File: config.mk
export PLATFORM = asap7
export DESIGN_NAME = hazard_detection_unit
export DESIGN_NICKNAME = d
export VERILOG_FILES = /design/src/rtl/mips_hazard_pkg.sv /design/src/rtl/hdu_hazard_compare.sv /design/src/rtl/hazard_detection_unit.sv
export SDC_FILE = /design/constraint.sdc
export NUM_CORES = 1
export LEC_CHECK = 0
export ABC_AREA = 1
export BUFFER_PORTS_ARGS = -buffer_cell BUFx2_ASAP7_75t_R
export CAP_MARGIN = 30
export CORE_MARGIN = 1.2
export CORE_UTILIZATION = 35
export CORNER = TC
export CTS_CLUSTER_DIAMETER = 40
export DETAILED_ROUTE_END_ITERATION = 8
export PLACE_DENSITY = 0.82
export SYNTH_ARGS = -nofsm -noshare
export SYNTH_HDL_FRONTEND = slang
export SYNTH_SLANG_ARGS = --single-unit
File: constraint.sdc
# times in ps, capacitances in fF
create_clock -name CLK -period 170 [get_ports CLK]
set_input_delay 17 -clock CLK [delete_from_list [all_inputs] [get_ports CLK]]
set_output_delay 17 -clock CLK [all_outputs]
set_load 0.5 [all_outputs]
File: src/rtl/mips_hazard_pkg.sv
// Shared definitions for the pipeline hazard detection logic.
package mips_hazard_pkg;

    localparam int unsigned REG_W = 5;
    localparam int unsigned PERF_W = 16;

    typedef enum logic {
        HDU_IDLE = 1'b0,
        HDU_HOLD = 1'b1
    } hdu_state_e;

    localparam logic [REG_W-1:0]  REG_ZERO      = 5'd0;
    localparam logic [PERF_W-1:0] STALL_CNT_MAX = 16'hFFFF;

endpackage

File: src/rtl/hdu_hazard_compare.sv
// Combinational producer/consumer register match: flags when a pending load
// writes a register that the ID instruction reads. Register 0 never matches.
module hdu_hazard_compare
    import mips_hazard_pkg::*;
(
    input  logic [4:0] id_rs_i,
    input  logic [4:0] id_rt_i,
    input  logic       id_uses_rt_i,
    input  logic [4:0] exe_rt_i,
    input  logic       exe_mem_read_i,
    output logic       hit_o
);

    logic rs_match;
    logic rt_match;

    // Source-operand match against the load destination
    always_comb begin
        rs_match = (exe_rt_i == id_rs_i);
        rt_match = id_uses_rt_i && (exe_rt_i == id_rt_i);
        hit_o    = exe_mem_read_i && (exe_rt_i != REG_ZERO) && (rs_match || rt_match);
    end

endmodule

File: src/rtl/hazard_detection_unit.sv
// Load-use hazard detection: stalls PC and IF/ID and bubbles ID/EXE for
// LOAD_STALLS cycles per hazard; generates the IF/ID flush for branches taken
// in ID. Optional stall-cycle counter enabled by macro HDU_PERF_COUNT_EN.
module hazard_detection_unit
    import mips_hazard_pkg::*;
#(
    parameter int unsigned LOAD_STALLS = 1,
    parameter int unsigned CNT_W       = 3
) (
    input  logic        CLK,
    input  logic        RESET,
    input  logic [4:0]  I_HDU_ID_RS,
    input  logic [4:0]  I_HDU_ID_RT,
    input  logic        I_HDU_ID_UsesRT,
    input  logic [4:0]  I_HDU_EXE_RT,
    input  logic        I_HDU_EXE_MemRead,
    input  logic        I_HDU_BranchTaken,
    input  logic        I_HDU_ExtStall,
    output logic        O_HDU_PCWrite,
    output logic        O_HDU_IFID_Write,
    output logic        O_HDU_IDEXE_Bubble,
    output logic        O_HDU_IFID_Flush,
    output logic        O_HDU_Stalling,
    output logic [15:0] O_HDU_StallCycles
);

    localparam logic [CNT_W-1:0] CNT_LOAD = CNT_W'(LOAD_STALLS - 1);
    localparam logic [CNT_W-1:0] CNT_ONE  = CNT_W'(1);

    hdu_state_e       state_q;
    logic [CNT_W-1:0] cnt_q;
    logic             hit_c;
    logic             stall_c;

    hdu_hazard_compare u_cmp (
        .id_rs_i        (I_HDU_ID_RS),
        .id_rt_i        (I_HDU_ID_RT),
        .id_uses_rt_i   (I_HDU_ID_UsesRT),
        .exe_rt_i       (I_HDU_EXE_RT),
        .exe_mem_read_i (I_HDU_EXE_MemRead),
        .hit_o          (hit_c)
    );

    // Stall is Mealy on a fresh hit in IDLE, and unconditional while holding
    assign stall_c = ((state_q == HDU_IDLE) && hit_c) || (state_q == HDU_HOLD);

    // Stall FSM; frozen while the external stall is asserted
    always_ff @(posedge CLK or posedge RESET) begin
        if (RESET) begin
            state_q <= HDU_IDLE;
            cnt_q   <= '0;
        end else if (!I_HDU_ExtStall) begin
            case (state_q)
                HDU_IDLE: begin
                    if (hit_c && (LOAD_STALLS > 1)) begin
                        state_q <= HDU_HOLD;
                        cnt_q   <= CNT_LOAD;
                    end
                end
                HDU_HOLD: begin
                    cnt_q <= cnt_q - CNT_ONE;
                    if (cnt_q == CNT_ONE) begin
                        state_q <= HDU_IDLE;
                    end
                end
                default: begin
                    state_q <= HDU_IDLE;
                    cnt_q   <= '0;
                end
            endcase
        end
    end

    assign O_HDU_Stalling = (state_q == HDU_HOLD);

    // Pipeline enables: reset forces free-run, external freeze beats hazard stall
    always_comb begin
        O_HDU_PCWrite      = 1'b1;
        O_HDU_IFID_Write   = 1'b1;
        O_HDU_IDEXE_Bubble = 1'b0;
        O_HDU_IFID_Flush   = 1'b0;
        if (RESET) begin
            O_HDU_PCWrite = 1'b1;
        end else if (I_HDU_ExtStall) begin
            O_HDU_PCWrite    = 1'b0;
            O_HDU_IFID_Write = 1'b0;
        end else if (stall_c) begin
            O_HDU_PCWrite      = 1'b0;
            O_HDU_IFID_Write   = 1'b0;
            O_HDU_IDEXE_Bubble = 1'b1;
        end else begin
            O_HDU_IFID_Flush = I_HDU_BranchTaken;
        end
    end

`ifdef HDU_PERF_COUNT_EN
    logic [15:0] perf_q;

    // Saturating count of hazard stall cycles not masked by the external freeze
    always_ff @(posedge CLK or posedge RESET) begin
        if (RESET) begin
            perf_q <= '0;
        end else if (stall_c && !I_HDU_ExtStall && (perf_q != STALL_CNT_MAX)) begin
            perf_q <= perf_q + 16'd1;
        end
    end

    assign O_HDU_StallCycles = perf_q;
`else
    assign O_HDU_StallCycles = 16'h0000;
`endif

endmodule

# Word-level counts from Yosys, hierarchy flattened
# Cells that the tools add are included.
dict set report word_totals {
  register_bits 4
  inputBits 21
  elab_cells 27
}
dict set report op_classes {
  addsub 1
  eq_ne 3
  muxes 11
  bitwise 2
  reduce_logical 8
}
# cell count
set ops {}
lappend ops {{$mux 1} 11}
lappend ops {{$eq 5x5->1} 2}
lappend ops {{$reduce_bool 5->1} 1}
lappend ops {{$logic_and 1x1->1} 4}
lappend ops {{$eq 3x1->1 const B} 1}
lappend ops {{$sub 3x1->3 const B} 1}
lappend ops {{$logic_or 1x1->1} 2}
lappend ops {{$not 1->1} 2}
lappend ops {{$reduce_and 2->1} 1}

# Logic depth before layout (Yosys ltp)
# Gate-level depths: netlist (run 1).
dict set report logic_depth {
  word_depth 9
  depth_mapped 7
  depth_no_buf 6
}

# Hierarchy
# A second synthesis (run 1) with hierarchy kept.
dict set report hier_totals {
  cells_unflattened 63
  hier_area_um2 7.436
}
# module n_inst cells_per_inst area_each_um2 seq_area_each_um2
set modules_own_cells {}
lappend modules_own_cells {hazard_detection_unit 1 41 4.593 1.516}
lappend modules_own_cells {hdu_hazard_compare 1 22 2.843 0.000}

# Least setup slack after synthesis (run 1)
# Ideal clock, no wire load.
dict set report synth_path {
  kind {reg2reg}
  startpoint {reg state_q (netlist: O_HDU_Stalling)}
  endpoint {reg cnt_q[2]}
  setup_time_ps 18.9
  t_arrival_ps 155.5
  required_ps 151.1
  slack_ps -4.4
  stages_incl_launch_ff 5
  synth_period_minus_slack_ps 174.4
  cell_sequence {DFFASRHQNx1 > NOR2x1 > NAND2x1 > NOR2x1 > XOR2x2}
}
dict set report synth_via {
  elab_chain_len 1
}
# item line
set synth_lines {}
lappend synth_lines {{start: declaration} hazard_detection_unit.sv:30} ;# hdu_state_e state_q;
lappend synth_lines {{start signal: assignment} hazard_detection_unit.sv:50} ;# state_q <= HDU_IDLE;
lappend synth_lines {{start signal: assignment} hazard_detection_unit.sv:56} ;# state_q <= HDU_HOLD;
lappend synth_lines {{start signal: assignment} hazard_detection_unit.sv:63} ;# state_q <= HDU_IDLE;
lappend synth_lines {{$reduce_and 2->1 (no line)} -}
lappend synth_lines {{end signal: assignment} hazard_detection_unit.sv:61} ;# cnt_q <= cnt_q - CNT_ONE;
lappend synth_lines {{end: declaration} hazard_detection_unit.sv:31} ;# logic [CNT_W-1:0] cnt_q;
# Every way passes these cells.
# A chain may end at the register's enable or synchronous reset.

# Worst setup path after layout (run 1)
dict set report layout_path {
  startpoint {reg state_q (netlist: O_HDU_Stalling)}
  endpoint {out O_HDU_PCWrite}
}
dict set report layout_via {
  elab_chain_len 6
}
# item line
set layout_lines {}
lappend layout_lines {{$not 1->1} hazard_detection_unit.sv:45} ;# assign stall_c = ((state_q == HDU_IDLE) && hit_c) || (state_q == HDU_HOLD);
lappend layout_lines {{$logic_and 1x1->1} hazard_detection_unit.sv:45}
lappend layout_lines {{$logic_or 1x1->1 *} hazard_detection_unit.sv:45}
lappend layout_lines {{$mux 1 *} hazard_detection_unit.sv:87} ;# end else if (stall_c) begin
lappend layout_lines {{$mux 1 *} hazard_detection_unit.sv:84} ;# end else if (I_HDU_ExtStall) begin
lappend layout_lines {{$mux 1 *} hazard_detection_unit.sv:82} ;# if (RESET) begin
lappend layout_lines {{end: declaration} hazard_detection_unit.sv:19} ;# output logic O_HDU_PCWrite,
# Mark *: on every way between the ends. The rest lies on a longest branch, timed or not.

==> impl_metrics.tcl, run 1 <==
set metrics [dict create \
    max_slew.worst_pin.slew_ps 45.6 \
    dr_wl_m4_um 24 \
    synth_cell_type_count 18 \
    critical_path_class "flip-flop to primary output" \
    fillers 116 \
    drive_above_1_share_pct 46.4 \
    initial_utilization_pct 38.1 \
    crit_path_cell_trace "BUFx3, NAND2x2, OAI21x1, BUFx3" \
    cp_max_fo 3 \
    num_io_pins 42 \
    synth_seq_cells 4 \
    syn_to_final_growth_pct 43.4 \
    timing.reg2reg.setup_slack_ps -6 \
    syn_avg_cell_area_um2 0.122 \
    n_antenna_cell 0 \
    grt_pass1_vias 551 \
    place_ws_ps -16.2 \
    critPathMaxStageDelay_ps 60 \
    cts_tree "done" \
    die_area_um2 49.6 \
    grt_usage_pct 3.85 \
    finalPower_mw 0.0825 \
    root_buffer "BUFx2" \
    power_frac_comb_pct 41.8 \
    routedLengthm2_um 48 \
    clock_path_buffers 2 \
    clock.fmax_mhz 5310 \
    skew_ps 1.33 \
    startpoint_type "flip-flop" \
    netlist_area_um2 7.55 \
    path_clk_slew_ps 10 \
    m3_length_um 55 \
    powerDensity_nw_per_um2 7620 \
    drt_wl_total_um 153 \
    fin_crit_sh_pct 111 \
    crit_slowest_cell "DFFASRHQNx1" \
    die_w_um 7.05 \
    power_frac_clock_pct 34.2 \
    p_sw_share_pct 33.6 \
    switching_power_mw 0.0278 \
    seq_power_share_pct 24.0 \
    syn-instance-count 62 \
    place_area_um2 10.0 \
    nNetsFinal 120 \
    rsz0062_at_grt "true" \
    ys_seq_area_share_pct 20.1 \
    cts-htree-levels 1 \
    end_kind "primary output" \
    path_common_cell "BUFx3" \
    ys_warn_count 1 \
    fin_area_um2 10.8 \
    ys.flop_type "DFFASRHQNx1" \
    period_needed_ps 188 \
    async_flop_share_pct 100 \
    clk_latency_ps 34 \
    leakage_nw 8.33 \
    dpl.hpwl_um 136 \
    ff_latch_area_um2 1.52 \
    maxSlewHeadroom_pct 85.7 \
    rows 16 \
    drv_slew 0 \
    setup_tns_ps -85.7 \
    core-area_um2 19.8 \
    max_cap_violations 0 \
    ant_nets 0 \
    intPower_mw 0.0548 \
    cp.arrival_ps 171 \
    drt-initial-drc-count 4 \
    violations "setup timing" \
    via_per_inst 4.19 \
    avgRoutedWirePerCell_um 1.19 \
    grt_pass1_wl_um 233 \
    overflow 0 \
    drc 0 \
    dr_total_vias 541 \
    status "finished with violations" \
    chipHeight_um 7.05 \
    gp_congestion 0.465 \
    setup_viol_count_final 6 \
    peakVddDrop_mv 3.28 \
    cp_data_required_time_ps 153 \
    port_buffers 25 \
    clock_sinks 4 \
    cts_inserted_buffers 3 \
    hold_violations 0 \
    fin_ws_ps -18.4 \
    multiInputGateArea_um2 4.65 \
    firstDrtPassIters 2 \
    worstHoldPathType "input port to asynchronous set/reset pin" \
    grt_max_degree 6 \
]
-- cells by family after synthesis --
family                 share of synthesized area (%)
buffers and inverters                           18.7
AND/OR/NAND/NOR                                 24.7
XOR/XNOR                                        29.5
AO/OA/AOI/OAI                                   5.79
flip-flops                                      20.1
other                                           1.16
-- path summary, 6_finish.rpt --
| path | from | cells after the start | end |
|---|---|---|---|
| setup / recovery | O_HDU_Stalling | 4 | O_HDU_PCWrite |
| hold / removal | RESET | 3 | O_HDU_Stalling |
| setup reg to reg | O_HDU_Stalling | 5 | cnt_q[2] |
| hold reg to reg | cnt_q[2] | 2 | O_HDU_Stalling |
| max in group asynchronous | RESET | 3 | cnt_q[1] |
| min in group CLK | I_HDU_ExtStall | 4 | cnt_q[1] |
-- stage by stage --
stage,instances,hold WS [ps],utilization [%]
after global routing,129,9.23,54.6
after detailed placement,122,28.0,50.6
after global placement,122,27.7,50.6
final,129,9.65,54.6
after floorplan,80,6.98,-
after CTS,127,10.0,53.1
-- power groups by stage --
| stage | clock network (mW) | registers, mW | logic [mW] |
|---|---|---|---|
| after floorplan | 0 | 0.0201 | 0.0247 |
| after global placement | 0 | 0.0200 | 0.0330 |
| after detailed placement | 0 | 0.0200 | 0.0332 |
| after CTS | 0.0285 | 0.0197 | 0.0342 |
| after global routing | 0.0304 | 0.0198 | 0.0367 |
| final | 0.0282 | 0.0198 | 0.0345 |
-- flip-flops by register name (all words and copies together) (netlist names) --
signal          cells
cnt_q               3
O_HDU_Stalling      1
-- cells in the final DEF, fill, tap and decap left out, drive strengths merged, types with 2 or more instances in the layout --
cell type | Yosys | routed
INV | 4 | 4
OAI21 | 2 | 2
DFFASRHQN | 4 | 4
BUF | 17 | 34
OR3 | 2 | 2
NAND2 | 7 | 7
XNOR2 | 11 | 11
XOR2 | 2 | 2
TIELO | 1 | 16
TIEHI | 1 | 4
NOR2 | 5 | 5
OA21 | 2 | 2
-- worst max-delay path, delay by kind of cell (launching register included) --
kind / cells / cell delay, ps
AO/OA/AOI/OAI: 1 / 14
buffers and inverters: 2 / 48
flip-flops: 1 / 60
AND/OR/NAND/NOR: 1 / 15
-- area by class of cell --
| cell class | count | area share [%] |
|---|---|---|
| multi-input combinational | 35 | 42.9 |
| tie | 20 | 8.08 |
| tap | 32 | 8.61 |
| clock buffer | 3 | 2.02 |
| timing repair buffer | 31 | 22.6 |
| sequential | 4 | 14.0 |
| inverter | 4 | 1.75 |
-- repair_timing --
item / CTS / global route
setup buffers: 1 / 2
pin swaps: 3 / 1
hold buffers: 1 / 0
endpoints found under the setup margin: 5 / 7
gates resized for setup: 5 / 3
endpoints found under the hold margin: 4 / 0
-- per-layer routing --
metal / GRT usage, % / part of all wire, % / vias to the layer above
M7: 0 / 0 / -
M3: 5.43 / 36 / 59
M5: 4.62 / 15 / 0
M1: - / - / 206
M4: 2.58 / 16 / 20
M2: 7.02 / 31 / 256
M6: 0 / 0 / 0
-- synthesized netlist by cell type, drive strengths merged, types with 2 or more instances --
master | instances | area (um^2)
BUF | 17 | 1.24
DFFASRHQN | 4 | 1.52
INV | 4 | 0.175
NAND2 | 7 | 0.671
NOR2 | 5 | 0.437
OA21 | 2 | 0.204
OAI21 | 2 | 0.233
OR3 | 2 | 0.175
XNOR2 | 11 | 1.91
XOR2 | 2 | 0.321
(Power assumes the default switching activity.)
==> run 2, diff against run 1 <==
Settings changed: PLACE_DENSITY 0.82 to 0.79.
Clock period 170 ps to 211 ps, I/O delays scaled along.
==> run 2 against run 1 <==
The run now ends clean. First-iteration DRC count up 75%. Sequential share of layout area up 0.82 points. Clock power down 21%. Die area unchanged. Core utilization down 3.0 points. Final cell count down 3.1%. Critical path depth unchanged. Power down 21%. Sequential power down 19%. Combinational power down 23%.
==> impl_metrics.tcl, run 2 (same netlist as run 1, synthesis figures left out) <==
set metrics [dict create \
    status "complete, no violations" \
    routedLengthm2_um 48 \
    fin_ws_ps 13.9 \
    dr_total_vias 517 \
    nNetsFinal 116 \
    clock.fmax_mhz 5070 \
    rows 16 \
    via_per_inst 4.14 \
    firstDrtPassIters 2 \
    initial_utilization_pct 38.1 \
    grt_usage_pct 3.61 \
    startpoint_type "flip-flop" \
    m3_length_um 59 \
    cp_max_fo 3 \
    clock_sinks 4 \
    max_slew.worst_pin.slew_ps 45.6 \
    port_buffers 25 \
    worstHoldPathType "input port to asynchronous set/reset pin" \
    drt_wl_total_um 144 \
    grt_pass1_wl_um 228 \
    powerDensity_nw_per_um2 6360 \
    num_io_pins 42 \
    dpl.hpwl_um 143 \
    drive_above_1_share_pct 40.9 \
    cp.arrival_ps 176 \
    ant_nets 0 \
    skew_ps 1.35 \
    end_kind "primary output" \
    peakVddDrop_mv 3.14 \
    clk_latency_ps 33 \
    largest_reg_flops 3 \
    root_buffer "BUFx2" \
    drt-initial-drc-count 7 \
    cp_data_required_time_ps 190 \
    final_cell_mix "29 x BUFx2, 16 x TIELOx1, 10 x XNOR2x1" \
    hold_violations 0 \
    cts_setup_buffers 0 \
    die_area_um2 49.6 \
    drv_slew 0 \
    critical_path_class "flip-flop to primary output" \
    drc 0 \
    leakage_nw 7.02 \
    clock_path_buffers 2 \
    timing.reg2reg.setup_slack_ps 46 \
    cts_inserted_buffers 3 \
    finalPower_mw 0.0651 \
    dr_wl_m4_um 11 \
    rsz0062_at_grt "false" \
    setup_tns_ps 0 \
    period_needed_ps 197 \
    maxSlewHeadroom_pct 85.8 \
    fin_crit_sh_pct 93.4 \
    place_ws_ps 15.0 \
    cts_tree "done" \
    chipHeight_um 7.05 \
    grt_max_degree 6 \
    grt_pass1_vias 572 \
    avgRoutedWirePerCell_um 1.15 \
    path_clk_slew_ps 10 \
    n_antenna_cell 0 \
    setup_viol_count_final 0 \
    syn_to_final_growth_pct 35.5 \
    die_w_um 7.05 \
    core-area_um2 19.8 \
    max_cap_violations 0 \
    gp_congestion 0.485 \
    final_common_cell "BUFx2" \
    regMostFlops "cnt_q" \
    cts-htree-levels 1 \
    overflow 0 \
]
==> run 2: final timing paths <==
check,startpoint,endpoint,cells past startpoint
max in group asynchronous,RESET,cnt_q[2],3
setup reg to reg,O_HDU_Stalling,cnt_q[2],4
setup / recovery,O_HDU_Stalling,O_HDU_IDEXE_Bubble,4
min in group CLK,I_HDU_ExtStall,cnt_q[0],3
hold reg to reg,cnt_q[1],cnt_q[1],1
hold / removal,RESET,cnt_q[0],3
==> run 2: area by class of cell <==
| class | instances | area [um^2] |
|---|---|---|
| Fill cell | 123 | 9.59 |
| Multi-Input combinational cell | 35 | 4.53 |
| Sequential cell | 4 | 1.52 |
| Inverter | 4 | 0.175 |
| Tap cell | 32 | 0.933 |
| Clock buffer | 3 | 0.219 |
| Timing Repair Buffer | 27 | 1.98 |
| Tie cell | 20 | 0.875 |
==> run 2: per-stage QoR <==
| step | instances | util [%] | hold WS, ps | area (um^2) |
|---|---|---|---|---|
| 2_1_floorplan | 80 | - | 11.1 | 8.34 |
| 3_3_place_gp | 121 | 50.1 | 31.7 | 9.94 |
| 3_5_place_dp | 121 | 50.1 | 32.5 | 9.94 |
| 4_1_cts | 125 | 51.6 | 15.2 | 10.2 |
| 5_1_grt | 125 | 51.6 | 15.3 | 10.2 |
| 6_report | 125 | 51.6 | 14.7 | 10.2 |
==> run 2: what timing repair did <==
| action | 4_1_cts | 5_1_grt |
|---|---|---|
| hold buffers | 1 | 0 |
| resized for setup | 0 | 0 |
| endpoints found under the hold margin | 4 | 0 |
==> run 2: metal layers <==
metal / share of wire, % / vias to the layer above / track usage (%)
M2: 33 / 247 / 6.79
M7: 0 / - / 0
M5: 17 / 0 / 4.27
M6: 0 / 0 / 0
M3: 41 / 48 / 6.13
M1: - / 199 / -
M4: 7.6 / 23 / 0.917
==> run 2: report_power, final <==
| part | switching [mW] | total, mW | internal, mW | leakage (nW) |
|---|---|---|---|---|
| Sequential | 0.000351 | 0.0160 | 0.0156 | 0.668 |
| Clock | 0.00813 | 0.0224 | 0.0143 | 0.205 |
| Combinational | 0.0132 | 0.0267 | 0.0135 | 6.15 |
==> run 2: critical path, cell delays in order (launching register included) <==
cell         delay [ps]
DFFASRHQNx1          62
BUFx3                27
NAND2x2              16
AND2x4               21
BUFx2                16
